### config.mk
export PLATFORM = asap7
export DESIGN_NAME = fork3_sync
export DESIGN_NICKNAME = d
export VERILOG_FILES = /design/src/rtl/fork_pkg.sv /design/src/rtl/ack_sync.sv /design/src/rtl/fork3_sync.sv
export SDC_FILE = /design/constraint.sdc
export NUM_CORES = 1
export LEC_CHECK = 0
export ABC_AREA = 1
export BUFFER_PORTS_ARGS = -buffer_cell BUFx4_ASAP7_75t_R
export CAP_MARGIN = 20
export CORE_MARGIN = 0.5
export CORE_UTILIZATION = 28
export CORNER = BC
export CTS_CLUSTER_SIZE = 10
export DETAILED_ROUTE_END_ITERATION = 12
export GPL_ROUTABILITY_DRIVEN = 0
export SYNTH_ARGS = -nofsm -noshare
export SYNTH_HDL_FRONTEND = slang
export SYNTH_SLANG_ARGS = --single-unit
### constraint.sdc
# times in ps, capacitances in fF
create_clock -name clk_i -period 270 [get_ports clk_i]
set_clock_uncertainty 15 [all_clocks]
set_input_delay 27 -clock clk_i [delete_from_list [all_inputs] [get_ports clk_i]]
set_output_delay 27 -clock clk_i [all_outputs]
set_load 1 [all_outputs]
### src/rtl/fork_pkg.sv
// Shared types and sizing helpers for the clocked 3-way fork controller.
package fork_pkg;

  localparam int unsigned NUM_BRANCH  = 3;
  localparam int unsigned SETUP_CNT_W = 4;

  typedef enum logic [2:0] {
    IDLE,
    SETUP,
    REQ_HI,
    REQ_LO,
    ERR
  } state_e;

  // Width able to hold 0..t; a disabled timeout (t == 0) still gets one bit.
  function automatic int unsigned tmo_cnt_w(input int unsigned t);
    return (t < 1) ? 1 : $clog2(t + 1);
  endfunction

endpackage

### src/rtl/ack_sync.sv
// Multi-flop synchronizer for one asynchronous acknowledge, synchronous reset to 0.
module ack_sync #(
  parameter int unsigned STAGES = 2
) (
  input  logic clk_i,
  input  logic rst_i,
  input  logic async_i,
  output logic sync_o
);

  logic [STAGES-1:0] sync_q;

  always_ff @(posedge clk_i) begin
    if (rst_i) begin
      sync_q <= '0;
    end else begin
      sync_q <= {sync_q[STAGES-2:0], async_i};
    end
  end

  assign sync_o = sync_q[STAGES-1];

endmodule

### src/rtl/fork3_sync.sv
// Clocked 3-way fork: accepts a valid/ready token, holds data_o, runs a 4-phase
// req/ack handshake on each enabled asynchronous branch and joins the acks.
module fork3_sync
  import fork_pkg::*;
#(
  parameter int unsigned DW          = 32,
  parameter int unsigned SETUP_CYC   = 1,
  parameter int unsigned SYNC_STAGES = 2,
  parameter int unsigned TIMEOUT_CYC = 1024
) (
  input  logic          clk_i,
  input  logic          rst_i,
  input  logic          valid_i,
  output logic          ready_o,
  input  logic [DW-1:0] data_i,
  input  logic [2:0]    mask_i,
  output logic [DW-1:0] data_o,
  output logic          req_out1_o,
  output logic          req_out2_o,
  output logic          req_out3_o,
  input  logic          ack_out1_i,
  input  logic          ack_out2_i,
  input  logic          ack_out3_i,
  output logic          busy_o,
  output logic          done_o,
  output logic          error_o
);

  localparam int unsigned TMO_W     = tmo_cnt_w(TIMEOUT_CYC);
  localparam int unsigned TMO_LIMIT = (TIMEOUT_CYC == 0) ? 0 : TIMEOUT_CYC - 1;
  localparam int unsigned PRIME_W   = $clog2(SYNC_STAGES + 1);

  state_e                 state_q, state_d;
  logic [SETUP_CNT_W-1:0] setup_cnt_q, setup_cnt_d;
  logic [TMO_W-1:0]       tmo_cnt_q, tmo_cnt_d;
  logic [PRIME_W-1:0]     prime_cnt_q, prime_cnt_d;
  logic [DW-1:0]          data_q, data_d;
  logic [NUM_BRANCH-1:0]  en_q, en_d;
  logic [NUM_BRANCH-1:0]  req_q, req_d;
  logic                   done_q, done_d;
  logic                   error_q, error_d;

  logic [NUM_BRANCH-1:0]  ack_async;
  logic [NUM_BRANCH-1:0]  ack_s;
  logic                   all_hi, all_lo;
  logic                   primed;
  logic                   tmo_hit;
  logic [TMO_W-1:0]       tmo_inc;
  logic                   accept;

  assign ack_async = {ack_out3_i, ack_out2_i, ack_out1_i};

  for (genvar k = 0; k < NUM_BRANCH; k++) begin : g_ack_sync
    ack_sync #(
      .STAGES (SYNC_STAGES)
    ) u_ack_sync (
      .clk_i   (clk_i),
      .rst_i   (rst_i),
      .async_i (ack_async[k]),
      .sync_o  (ack_s[k])
    );
  end

  assign all_hi = &(ack_s | ~en_q);
  assign all_lo = ~|(ack_s & en_q);

  // Synchronizers read 0 right after reset even if acks are still high, so
  // acceptance waits until the chain has refilled with real ack levels.
  assign primed = (prime_cnt_q == PRIME_W'(SYNC_STAGES));

  assign ready_o = !rst_i && primed && (state_q == IDLE) && (ack_s == '0);
  assign accept  = valid_i && ready_o;

  assign tmo_hit = (TIMEOUT_CYC != 0) && (tmo_cnt_q == TMO_W'(TMO_LIMIT));
  assign tmo_inc = (tmo_cnt_q == '1) ? tmo_cnt_q : tmo_cnt_q + 1'b1;

  always_comb begin
    state_d     = state_q;
    setup_cnt_d = setup_cnt_q;
    tmo_cnt_d   = tmo_cnt_q;
    prime_cnt_d = primed ? prime_cnt_q : prime_cnt_q + 1'b1;
    data_d      = data_q;
    en_d        = en_q;
    req_d       = req_q;
    done_d      = 1'b0;
    error_d     = error_q;

    unique case (state_q)
      IDLE: begin
        if (accept) begin
          data_d = data_i;
          en_d   = mask_i;
          if (mask_i != '0) begin
            state_d     = SETUP;
            setup_cnt_d = '0;
            tmo_cnt_d   = '0;
          end else begin
            done_d = 1'b1;
          end
        end
      end
      SETUP: begin
        if (setup_cnt_q == SETUP_CNT_W'(SETUP_CYC)) begin
          state_d = REQ_HI;
          req_d   = en_q;
        end else begin
          setup_cnt_d = setup_cnt_q + 1'b1;
        end
      end
      REQ_HI: begin
        // Acks dropping early are ignored: all_hi is a level test only.
        if (all_hi) begin
          state_d   = REQ_LO;
          req_d     = '0;
          tmo_cnt_d = '0;
        end else if (tmo_hit) begin
          state_d = ERR;
          req_d   = '0;
          error_d = 1'b1;
        end else begin
          tmo_cnt_d = tmo_inc;
        end
      end
      REQ_LO: begin
        if (all_lo) begin
          state_d = IDLE;
          done_d  = 1'b1;
        end else if (tmo_hit) begin
          state_d = ERR;
          req_d   = '0;
          error_d = 1'b1;
        end else begin
          tmo_cnt_d = tmo_inc;
        end
      end
      ERR: begin
        req_d   = '0;
        error_d = 1'b1;
      end
      default: begin
        state_d = IDLE;
        req_d   = '0;
      end
    endcase
  end

  always_ff @(posedge clk_i) begin
    if (rst_i) begin
      state_q     <= IDLE;
      setup_cnt_q <= '0;
      tmo_cnt_q   <= '0;
      prime_cnt_q <= '0;
      data_q      <= '0;
      en_q        <= '0;
      req_q       <= '0;
      done_q      <= 1'b0;
      error_q     <= 1'b0;
    end else begin
      state_q     <= state_d;
      setup_cnt_q <= setup_cnt_d;
      tmo_cnt_q   <= tmo_cnt_d;
      prime_cnt_q <= prime_cnt_d;
      data_q      <= data_d;
      en_q        <= en_d;
      req_q       <= req_d;
      done_q      <= done_d;
      error_q     <= error_d;
    end
  end

  assign data_o     = data_q;
  assign req_out1_o = req_q[0];
  assign req_out2_o = req_q[1];
  assign req_out3_o = req_q[2];
  assign busy_o     = (state_q != IDLE);
  assign done_o     = done_q;
  assign error_o    = error_q;

endmodule

### Word level (Yosys, flattened, before mapping)

Index checks and enable logic that the tools add are counted.

* register bits: 66
* bits of input ports: 41
* output and inout port bits: 39
* word-level logic and storage cells: 85

* add/subtract/negate cells: 3
* eq/ne operators: 14
* mux-type cells: 31
* bitwise operators: 5
* reductions and logical operators: 20

Operator list (count)
* $mux 11: 6
* $pmux 11 s3: 1
* $mux 3: 10
* $pmux 3 s5: 1
* $mux 4: 3
* $pmux 3 s4: 1
* $reduce_and 4->1: 3
* $reduce_bool 3->1: 4
* $add 11x1->11 const B: 1
* $eq 11x10->1 const B: 1
* $eq 11x11->1 const B: 1
* $ne 2x2->1 const B: 5
* $reduce_and 3->1: 3
* $pmux 4 s2: 1
* $eq 3x2->1 const B: 2
* $logic_not 3->1: 2
* $mux 1: 6
* $add 4x1->4 const B: 1
* $eq 4x1->1 const B: 1
* $logic_and 1x1->1: 4
* $and 3x3->3: 1
* $eq 3x1->1 const B: 1
* $eq 3x3->1 const B: 1
* $not 3->3: 1
* other kinds (11): 12

### Depth between registers and ports, before layout

Gate-level depths: netlist of the first run.

* depth in word-level cells: 7
* mapped depth: 10
* depth with buffers taken out: 9

### By module

From an unflattened synthesis of the first run, not the netlist that was laid out.

* cell total of the unflattened synthesis: 390
* area total of the unflattened synthesis: 48.712 um^2

By module, submodules not included
* fork3_sync: instances 1, cells an instance 372, area each 45.781 um^2, sequential area each 17.496 um^2
* ack_sync: instances 3, cells an instance 6, area each 0.977 um^2, sequential area each 0.583 um^2

### Worst setup path after synthesis of the first run

No wires, ideal clock.

* path kind: flip-flop to flip-flop
* start: reg state_q[0]
* end: reg req_q[0]
* library setup time: 13.9 ps
* arrival time: 177.1 ps
* data required time: 241.1 ps
* path slack: 64.0 ps
* stages on the path, launching flop included: 11
* path buffers: 1
* period minus slack after synthesis: 206.0 ps
* path through: DFFHQNx1 > INVx3 > AND3x1 > BUFx6f > INVx3 > OR2x6 > NAND2x2 > NOR2x2 > INVx3 > NAND2x1 > AOI21x1

* word-level cells in the longest chain between the ends: 3
* elaborated cells between the ends (all ways): 9
* classes of those cells: eq/ne (5); mux (1); bitwise (1); reduce/logical (2)

RTL lines
* start, declared: line fork3_sync.sv:33 `state_e state_q, state_d;`
* start signal, assigned: line fork3_sync.sv:159 `state_q <= state_d;`
* $eq 3x2->1 (tied with other cells): line fork3_sync.sv:88 `unique case (state_q)`
* $ne 2x2->1 (no source line) / $not 1->1 (equally long branches)
* $reduce_and 3->1 (no source line)
* end signal, assigned: line fork3_sync.sv:165 `req_q <= req_d;`
* end, declared: line fork3_sync.sv:39 `logic [NUM_BRANCH-1:0] req_q, req_d;`

Several ways; a longest one is shown, not always the timed one.
A chain may end at the register's enable or synchronous reset.

### Final worst setup path of the first run

* start: reg prime_cnt_q[1]
* end: out ready_o

* word-level cells in the longest chain between the ends: 4

RTL lines
* start, declared: line fork3_sync.sv:36 `logic [PRIME_W-1:0] prime_cnt_q, prime_cnt_d;`
* start signal, assigned: line fork3_sync.sv:162 `prime_cnt_q <= prime_cnt_d;`
* $eq 2x2->1: line fork3_sync.sv:69 `assign primed = (prime_cnt_q == PRIME_W'(SYNC_STAGES));`
* $logic_and 1x1->1 (3 in series): line fork3_sync.sv:71 `assign ready_o = !rst_i && primed && (state_q == IDLE) && (ack_s == '0);`
* end, declared: line fork3_sync.sv:14 `output logic ready_o,`

No other way between the ends.

==> impl_metrics.json, run 1 <==
{
  "fin_cells": 645,
  "layout.nets": 581,
  "yosys_warnings": 1,
  "grt_pass1_wl_mm": 1.697,
  "crit_arrival_ps": 205,
  "startpoint_type": "register",
  "synth-adder-area-share_pct": 0,
  "post-route-period-util_pct": 91.36,
  "dr_wl_m4_um": 76,
  "reg2reg_slack_ps": 28,
  "setup_viol": 0,
  "drive_above_1_share_pct": 45.50,
  "io_pins": 80,
  "drv_slew": 0,
  "area_delta_synth_final_pct": 29.16,
  "worst_ir_drop_vdd_mv": 3.031,
  "end_kind": "output port",
  "ys_types": 28,
  "synth_comb_area_leader": "compound AO/OA/AOI/OAI gates",
  "critPathRequiredTime_ps": 228,
  "die_area_um2": 213.4,
  "synth_area_leader_cell": "DFFHQNx1",
  "cap_violations": 0,
  "die_h_um": 14.61,
  "io_buffer_count": 79,
  "syn_area_um2": 51.85,
  "drt-vias-per-instance": 5.929,
  "grt_pass1_vias": 3858,
  "placedCellCount": 588,
  "antenna_left": 0,
  "floorplan.initialDensity_pct": 28.33,
  "power.leakage_nw": 46.19,
  "synthesis.nets": 466,
  "dr_wl_m3_um": 467,
  "synth_top_area_share_pct": 37.12,
  "total_power_uw": 877.0,
  "synth_cells": 425,
  "critPathKind": "reg2out",
  "cts_tree": "built",
  "wl_m2_um": 433,
  "crit_fanout": 16,
  "synthTopCellsByArea": "DFFHQNx1 (37%), OA21x2 (15%), AND3x1 (7.6%), AOI21x1 (6.3%), NAND2x1 (5.6%)",
  "hpwl_um": 726.6,
  "max_freq_mhz": 4054,
  "powerDensity_nw_per_um2": 13100,
  "slowest_delay_ps": 41,
  "core_um2": 183.0,
  "cts_max_level": 3,
  "grt_max_degree": 43,
  "status": "completed",
  "tns_ps": 0,
  "synth-simple-area-share_pct": 23.82,
  "hold_violations": 0,
  "ys_seq_area_share_pct": 37.12,
  "wirelength_mm": 1.011,
  "clkSinkCount": 66,
  "rows": 50,
  "grt-ovfl-total": 0,
  "crit_family": "simple AND/OR/NAND/NOR gates",
  "vias": 3824,
  "multi_input_area_um2": 27.02,
  "wire_per_inst_um": 1.567,
  "synth_compound_area_share_pct": 27.36,
  "clock_latency_ps": 47,
  "diodes": 0,
  "cts_root_buffer": "BUFx4",
  "min_period_ps": 246.7,
  "regArea_um2": 19.25,
  "synthXorXnorAreaFrac_pct": 0.9280,
  "die_w_um": 14.61,
  "clk_pin_slew_ps": 18,
  "drtPass1Iterations": 4,
  "crit_path_top_delay_cell": "DFFHQNx1",
  "hold_path.class": "in2reg",
  "rsz0062_at_grt": "false",
  "fill_cells": 871,
  "gr-usage-all-layers_pct": 6.178,
  "crit_buf_inv": 3,
  "tightest_slew_ps": 83.80,
  "drt_iter0_drc": 39,
  "cts_buffers": 9,
  "relSlewSlack_pct": 73.81,
  "crit_chain": "INVx1, NAND2x1, INVx1, NAND2x1, NOR2x2, BUFx4",
  "syn-mean-instance-area_um2": 0.1220,
  "remaining_drc_errors": 0,
  "clk_path_buf_depth": 2,
  "ys_ff_latch": 66
}
==> final timing paths <==
kind	start	cells past startpoint	to
min reg2reg	g_ack_sync[0].u_ack_sync.sync_q[0]	1	g_ack_sync[0].u_ack_sync.sync_q[1]
max	prime_cnt_q[1]	6	ready_o
max reg2reg	prime_cnt_q[1]	8	data_o[28]
min	data_i[12]	4	data_o[12]
==> cell usage in the layout (no fill, tap or decap), types with 2 or more instances in the layout <==
| cell | netlist | routed |
|---|---|---|
| BUFx4 | 0 | 88 |
| OA21x2 | 75 | 75 |
| DFFHQNx1 | 66 | 66 |
| INVx1 | 62 | 62 |
| AND3x1 | 45 | 45 |
| BUFx2 | 13 | 41 |
| NAND2x1 | 33 | 33 |
| AOI21x1 | 28 | 28 |
| NOR2x1 | 20 | 20 |
| AO21x1 | 15 | 15 |
| OAI21x1 | 14 | 14 |
| AND2x2 | 11 | 11 |
| BUFx3 | 4 | 7 |
| INVx3 | 4 | 5 |
| NAND3x1 | 5 | 5 |
| NOR3x1 | 5 | 5 |
| NAND2x2 | 3 | 3 |
| XOR2x2 | 3 | 3 |
| BUFx12 | 0 | 3 |
| INVx4 | 2 | 2 |
| NOR2x2 | 2 | 2 |
| INVx2 | 2 | 2 |
| BUFx24 | 0 | 2 |
==> kinds of logic (layout without fill, tap and decap cells) <==
| logic type | Yosys count | count (layout) |
|---|---|---|
| buf+inv | 94 | 214 |
| flops | 66 | 66 |
| simple gates | 128 | 128 |
| compound gates | 134 | 134 |
| xor+xnor | 3 | 3 |
==> cell usage after synthesis <==
master / number
NOR2x1: 20
OR4x1: 1
AOI21x1: 28
AND2x2: 11
NOR3x1: 5
AND4x1: 1
AND3x1: 45
OAI22x1: 1
INVx4: 2
NAND3x1: 5
NAND2x2: 3
DFFHQNx1: 66
NOR2x2: 2
BUFx4f: 1
OAI21x1: 14
OR2x6: 1
BUFx2: 13
NAND2x1: 33
XOR2x2: 3
AO21x1: 15
BUFx6f: 6
AOI211x1: 1
INVx1: 62
OA21x2: 75
AND3x2: 1
INVx2: 2
BUFx3: 4
INVx3: 4
==> layer usage <==
| metal | up-vias | global-route usage [%] | part of all wire, % |
|---|---|---|---|
| M1 | 1610 | - | - |
| M7 | - | 0 | 0 |
| M5 | 0 | 2.451 | 3.3 |
| M2 | 2006 | 14.13 | 43 |
| M3 | 164 | 11.21 | 46 |
| M6 | 0 | 0 | 0 |
| M4 | 44 | 2.565 | 7.5 |
==> report_power, final <==
group / internal [mW] / total [mW] / switching (mW)
logic: 0.0492 / 0.0938 / 0.0446
registers: 0.375 / 0.379 / 0.00375
clock network: 0.257 / 0.404 / 0.147
==> state kept, by name (all words and copies together), names as in the netlist <==
name and flops:
en_q 3, setup_cnt_q 4, tmo_cnt_q 11, data_o 32, prime_cnt_q 2, done_o 1, error_o 1, g_ack_sync.u_ack_sync.sync_q 6
state_q 3, req_q 3
==> per-stage QoR <==
| stage | hold slack [ps] | setup slack (ps) | util, % | area [µm²] |
|---|---|---|---|---|
| global route | 1.651 | 11.30 | 36.60 | 66.97 |
| finish | 4.819 | 23.33 | 36.60 | 66.97 |
| floorplan | 14.15 | 63.98 | - | 51.85 |
| global placement | 18.81 | 36.94 | 33.50 | 61.29 |
| detailed placement | 18.80 | 33.20 | 33.50 | 61.29 |
| CTS | 2.170 | 21.66 | 36.60 | 66.97 |
==> tightest hold or removal path, cell delays in order <==
cell    delay [ps]
BUFx2           10
BUFx4           17
AND3x1          11
OA21x2          15
==> final cells by class <==
cell class | instances | share of cell area, %
Multi-Input combinational cell | 265 | 40.34
Sequential cell | 66 | 28.74
Timing Repair Buffer | 128 | 17.64
Inverter | 70 | 4.921
Tap cell | 100 | 4.354
Clock buffer | 14 | 3.723
Clock inverter | 2 | 0.2830
==> repair_timing <==
item / in CTS / in global routing
hold endpoints to repair: 38 / 0
setup endpoints to repair: 0 / 0
resized for setup: 0 / 0
setup buffers: 0 / 0
hold buffers: 41 / 0
(Power assumes the default switching activity.)
==> run 2: changes to the inputs <==
--- a/config.mk
+++ b/config.mk
@@ -14,6 +14,7 @@
 export CTS_CLUSTER_SIZE = 10
 export DETAILED_ROUTE_END_ITERATION = 12
 export GPL_ROUTABILITY_DRIVEN = 0
+export GPL_TIMING_DRIVEN = 0
 export SYNTH_ARGS = -nofsm -noshare
 export SYNTH_HDL_FRONTEND = slang
 export SYNTH_SLANG_ARGS = --single-unit
==> run 2 against run 1 <==
  * Clock power down 14%
  * Count of clock-buffer cells in the layout up 1
  * Cell area up 1.7%
  * Via count up 3.5%
  * Critical path depth up 1
  * Total power down 5.8%
  * Largest cell class unchanged
==> impl_metrics.json, run 2 (synthesis gave the netlist of run 1 again) <==
{
  "status": "completed",
  "die_w_um": 14.61,
  "startpoint_type": "register",
  "hpwl_um": 812.9,
  "largest_register_ffs": 32,
  "dr_wl_m4_um": 91,
  "cts_max_level": 3,
  "wire_per_inst_um": 1.631,
  "wirelength_mm": 1.080,
  "worst_ir_drop_vdd_mv": 3.754,
  "dr_wl_m3_um": 505,
  "cap_violations": 0,
  "grt_pass1_wl_mm": 1.756,
  "clkSinkCount": 66,
  "end_kind": "output port",
  "clk_path_buf_depth": 2,
  "regArea_um2": 19.26,
  "crit_arrival_ps": 215,
  "drive_above_1_share_pct": 47.33,
  "drtPass1Iterations": 2,
  "die_h_um": 14.61,
  "powerDensity_nw_per_um2": 12130,
  "critPathKind": "reg2out",
  "cts_buffers": 9,
  "clk_pin_slew_ps": 17,
  "relSlewSlack_pct": 78.65,
  "cts_root_buffer": "BUFx4",
  "final_cell_mix": "BUFx4 (87), OA21x2 (75), DFFHQNx1 (65), INVx1 (62), BUFx2 (57)",
  "drv_slew": 0,
  "cts_setup_buffers": 0,
  "hold_path.class": "in2reg",
  "die_area_um2": 213.4,
  "crit_family": "simple AND/OR/NAND/NOR gates",
  "setup_viol": 0,
  "remaining_drc_errors": 0,
  "grt_pass1_vias": 3910,
  "io_buffer_count": 78,
  "post-route-period-util_pct": 95.30,
  "crit_path_top_delay_cell": "DFFHQNx1",
  "crit_buf_inv": 3,
  "crit_fanout": 10,
  "slowest_delay_ps": 47,
  "min_period_ps": 257.3,
  "final_common_cell": "BUFx4",
  "area_delta_synth_final_pct": 31.36,
  "hold_violations": 0,
  "gr-usage-all-layers_pct": 6.520,
  "fill_cells": 882,
  "drt-vias-per-instance": 5.976,
  "drt_iter0_drc": 39,
  "grt_max_degree": 12,
  "use_m3_pct": 12.46,
  "wl_m2_um": 445,
  "rsz0062_at_grt": "false",
  "io_pins": 80,
  "tightest_slew_ps": 68.32,
  "total_power_uw": 825.9,
  "floorplan.initialDensity_pct": 28.33,
  "vias": 3956,
  "busiest_layer": "M2",
  "grt-ovfl-total": 0,
  "grt_util_m2_pct": 13.82,
  "antenna_left": 0,
  "crit_chain": "NAND2x1, NOR2x1, NAND2x1, NOR2x2, BUFx6f, BUFx6f, BUFx4",
  "power.leakage_nw": 47.27,
  "rows": 50,
  "layout.nets": 598,
  "diodes": 0,
  "max_freq_mhz": 3886,
  "core_um2": 183.0,
  "tns_ps": 0,
  "cts_tree": "built",
  "m4_usage_pct": 2.958,
  "critPathRequiredTime_ps": 228,
  "clock_latency_ps": 47,
  "multi_input_area_um2": 27.02
}
## run 2: changes by cell type in the layout (fill, tap and decap cells not counted), moves of 3 or more
cell    before  now
BUFx3        7    4
BUFx4f       0    3
BUFx2       41   57
BUFx6f       1    6
## run 2: area by class of cell
| cell class | instances | share of cell area, % |
|---|---|---|
| flip-flops and latches | 66 | 28.28 |
| well taps | 100 | 4.282 |
| plain buffers | 24 | 3.361 |
| clock inverters | 1 | 0.1499 |
| inverters | 70 | 4.838 |
| repair buffers | 121 | 16.29 |
| clock buffers | 15 | 3.126 |
| multi-input cells | 265 | 39.67 |
## run 2: final timing paths
| check | start | endpoint | slack (ps) | depth (start not counted) |
|---|---|---|---|---|
| min reg2reg | g_ack_sync[1].u_ack_sync.sync_q[0] | g_ack_sync[1].u_ack_sync.sync_q[1] | 17 | 1 |
| min | ack_out3_i | g_ack_sync[2].u_ack_sync.sync_q[0] | 5 | 4 |
| max reg2reg | state_q[0] | req_q[1] | 52 | 10 |
| max | g_ack_sync[2].u_ack_sync.sync_q[1] | ready_o | 13 | 7 |
## run 2: report_power, final
group	switching, mW	leakage [nW]	internal [mW]	total, mW
sequential	0.00403	10.9	0.376	0.380
combinational	0.0464	34.5	0.0542	0.101
clock	0.142	1.90	0.203	0.346
## run 2: per-stage QoR
stage | utilization, % | hold slack [ps] | setup WS, ps | std cells | cell area (µm²)
after global routing | 37.22 | 2.046 | 3.115 | 662 | 68.10
final | 37.22 | 4.645 | 12.68 | 662 | 68.10
after CTS | 37.21 | 2.859 | 7.824 | 662 | 68.09
after floorplan | - | 14.15 | 63.98 | 425 | 51.85
after detailed placement | 34.28 | 18.55 | 53.20 | 603 | 62.72
after global placement | 34.28 | 18.58 | 54.33 | 603 | 62.72
## run 2: worst register-to-register path: cells and delay by family (launching register included)
family          cells  stage delay (ps)
simple gates        5               81
flops               1               55
buf+inv             4               46
compound gates      1                9
## run 2: timing repair
action	in CTS	in global routing
hold buffers	43	0
setup endpoints to repair	0	1
hold endpoints to repair	53	0
resized for setup	0	1
## run 2: per-layer routing
layer	share of wire, %	up-vias
M4	8.4	45
M2	41	2076
M5	3.4	2
M1	-	1644
M3	47	189
M6	0	0
M7	0	-
==> run 3: changes to the inputs <==
--- a/config.mk
+++ b/config.mk
@@ -15,6 +15,9 @@
 export DETAILED_ROUTE_END_ITERATION = 12
 export GPL_ROUTABILITY_DRIVEN = 0
 export GPL_TIMING_DRIVEN = 0
+export PLACE_DENSITY = 0.52
 export SYNTH_ARGS = -nofsm -noshare
 export SYNTH_HDL_FRONTEND = slang
+export SYNTH_HIERARCHICAL = 1
+export SYNTH_MINIMUM_KEEP_SIZE = 0
 export SYNTH_SLANG_ARGS = --single-unit
==> run 3 against run 2 <==
  * Via count down 12%
  * Global-route usage about the same
  * Synthesized cell count down 8.2%
  * Area after synthesis down 6.0%
  * Critical path type is now reg2reg
==> impl_metrics.json, run 3 <==
{
  "rsz0062_at_grt": "false",
  "cap_violations": 0,
  "crit_arrival_ps": 243,
  "post-route-period-util_pct": 82.47,
  "clock_latency_ps": 47,
  "synth_comb_area_leader": "compound AO/OA/AOI/OAI gates",
  "cts_root_buffer": "BUFx4",
  "synth_area_leader_cell": "DFFHQNx1",
  "min_period_ps": 222.7,
  "remaining_drc_errors": 0,
  "final_common_cell": "BUFx4",
  "yosysMostFrequentCell": "OA21x2",
  "grt_max_degree": 12,
  "clk_path_buf_depth": 2,
  "syn-mean-instance-area_um2": 0.1249,
  "critPathRequiredTime_ps": 290,
  "synth_cells": 390,
  "cts_tree": "built",
  "max_freq_mhz": 4491,
  "critPathKind": "reg2reg",
  "antenna_left": 0,
  "crit_fanout": 8,
  "power.leakage_nw": 42.17,
  "clkSinkCount": 66,
  "wirelength_um": 948,
  "io_buffer_count": 79,
  "io_pins": 80,
  "final_cell_mix": "BUFx4 (88), OA21x2 (76), INVx1 (72), DFFHQNx1 (66), BUFx2 (52)",
  "slowest_delay_ps": 36,
  "wire_per_inst_um": 1.512,
  "hold_violations": 0,
  "area_delta_synth_final_pct": 32.47,
  "synthesis.nets": 431,
  "floorplan.initialDensity_pct": 28.64,
  "vias": 3494,
  "placedCellCount": 565,
  "fill_cells": 831,
  "grt-ovfl-total": 0,
  "synthTopCellsByArea": "DFFHQNx1 (40%), OA21x2 (16%), INVx1 (6.5%), AOI21x1 (6.2%), NAND2x1 (5.0%)",
  "worst_ir_drop_vdd_mv": 3.413,
  "gr-usage-all-layers_pct": 6.475,
  "end_kind": "register",
  "synthTopCellsByCount": "OA21x2 (76), INVx1 (72), DFFHQNx1 (66)",
  "total_power_uw": 945.6,
  "final_util_pct": 37.95,
  "hold_path.class": "in2reg",
  "synthXorXnorAreaFrac_pct": 0.6585,
  "tns_ps": 0,
  "synth-adder-area-share_pct": 0,
  "die_w_um": 14.19,
  "synth_top_area_share_pct": 39.51,
  "tightest_slew_ps": 63.34,
  "drtPass1Iterations": 2,
  "rows": 48,
  "ys_async_sr_fraction_pct": 0,
  "setup_viol": 0,
  "die_area_um2": 201.3,
  "yosys_warnings": 35,
  "cts_max_level": 3,
  "diodes": 0,
  "die_h_um": 14.19,
  "grt_pass1_vias": 3672,
  "cts_buffers": 9,
  "core_um2": 170.1,
  "powerDensity_nw_per_um2": 14650,
  "drive_above_1_share_pct": 49.91,
  "synth-simple-area-share_pct": 21.13,
  "drt-vias-per-instance": 5.573,
  "cts_setup_buffers": 0,
  "syn_area_um2": 48.71,
  "drt_iter0_drc": 61,
  "clk_pin_slew_ps": 16,
  "largest_register_ffs": 32,
  "ys_seq_area_share_pct": 39.51,
  "fin_cells": 627,
  "ys.flop_type": "DFFHQNx1",
  "ys_ff_latch": 66,
  "grt_pass1_wl_mm": 1.627,
  "synth_compound_area_share_pct": 28.67,
  "drv_slew": 0,
  "layout.nets": 567,
  "crit_chain": "INVx1, NOR2x1, NAND2x1, NOR2x1, AOI21x1, NOR2x1, NAND2x2, OAI21x1, AOI21x1",
  "crit_path_top_delay_cell": "DFFHQNx1",
  "hpwl_um": 729.7,
  "path_common_cell": "NOR2x1",
  "cts_resized": 0,
  "status": "completed",
  "ys_types": 28,
  "cts_hold_buf": 46,
  "startpoint_type": "register",
  "relSlewSlack_pct": 80.21
}
==> run 3: cell types whose count changed after synthesis, moves of 4 or more <==
cell     delta
BUFx2       -8
NAND2x1     -5
AND3x1     -38
INVx1      +10
NOR2x2      +7
OAI21x1     +5
BUFx6f      -5
AO21x1      -4
==> run 3: layout make-up <==
type,count,area (µm²),area share [%]
inverter,80,3.674,5.694
sequential,66,19.25,29.82
clock buffer,13,1.341,2.079
clock inverter,3,0.2624,0.4067
multi-input combinational,231,24.58,38.09
buffer,13,1.210,1.875
timing repair buffer,125,11.42,17.69
tap,96,2.799,4.338
==> run 3: through the flow <==
step                      area [µm²]  hold WS [ps]  setup WS (ps)
final                          64.53         4.268          47.33
after global routing           64.53         1.087          35.01
after CTS                      64.53         2.097          46.61
after detailed placement       59.57         21.81          32.49
after global placement         59.57         21.78          32.20
after floorplan                48.71         6.523          64.41
==> run 3: cells by family (layout without fill, tap and decap cells) <==
logic type             after synthesis  after routing
AO/OA/AOI/OAI                      132            132
XOR/XNOR                             2              2
buffers and inverters               93            234
flip-flops                          66             66
AND/OR/NAND/NOR                     97             97
==> run 3: path summary, 6_finish.rpt <==
| check | from | to | slack, ps | depth (start not counted) |
|---|---|---|---|---|
| setup / recovery | g_ack_sync[0].u_ack_sync/sync_q[1] | tmo_cnt_q[5] | 47 | 9 |
| hold / removal | rst_i | g_ack_sync[1].u_ack_sync/sync_q[0] | 4 | 4 |
| setup reg to reg | g_ack_sync[0].u_ack_sync/sync_q[1] | tmo_cnt_q[5] | 47 | 9 |
| hold reg to reg | g_ack_sync[0].u_ack_sync/sync_q[0] | g_ack_sync[0].u_ack_sync/sync_q[1] | 20 | 1 |
==> run 3: critical path, delay by kind of cell, from the launching register on <==
kind	cells	cell delay, ps
AND/OR/NAND/NOR	5	106
buffers and inverters	1	15
AO/OA/AOI/OAI	3	32
flip-flops	1	36
==> run 3: report_power, final <==
part / internal [mW] / switching [mW]
registers: 0.396 / 0.0128
clock network: 0.118 / 0.140
logic: 0.125 / 0.155
total: 0.638 / 0.308
==> run 3: per-layer routing <==
layer	up-vias	part of all wire [%]	wire [µm]	GRT usage (%)
M1	1511	-	-	-
M4	51	9.1	86	3.876
M3	155	46	440	12.22
M7	-	0	0	0
M5	0	3.1	29	1.880
M2	1777	41	391	13.82
M6	0	0	0	0
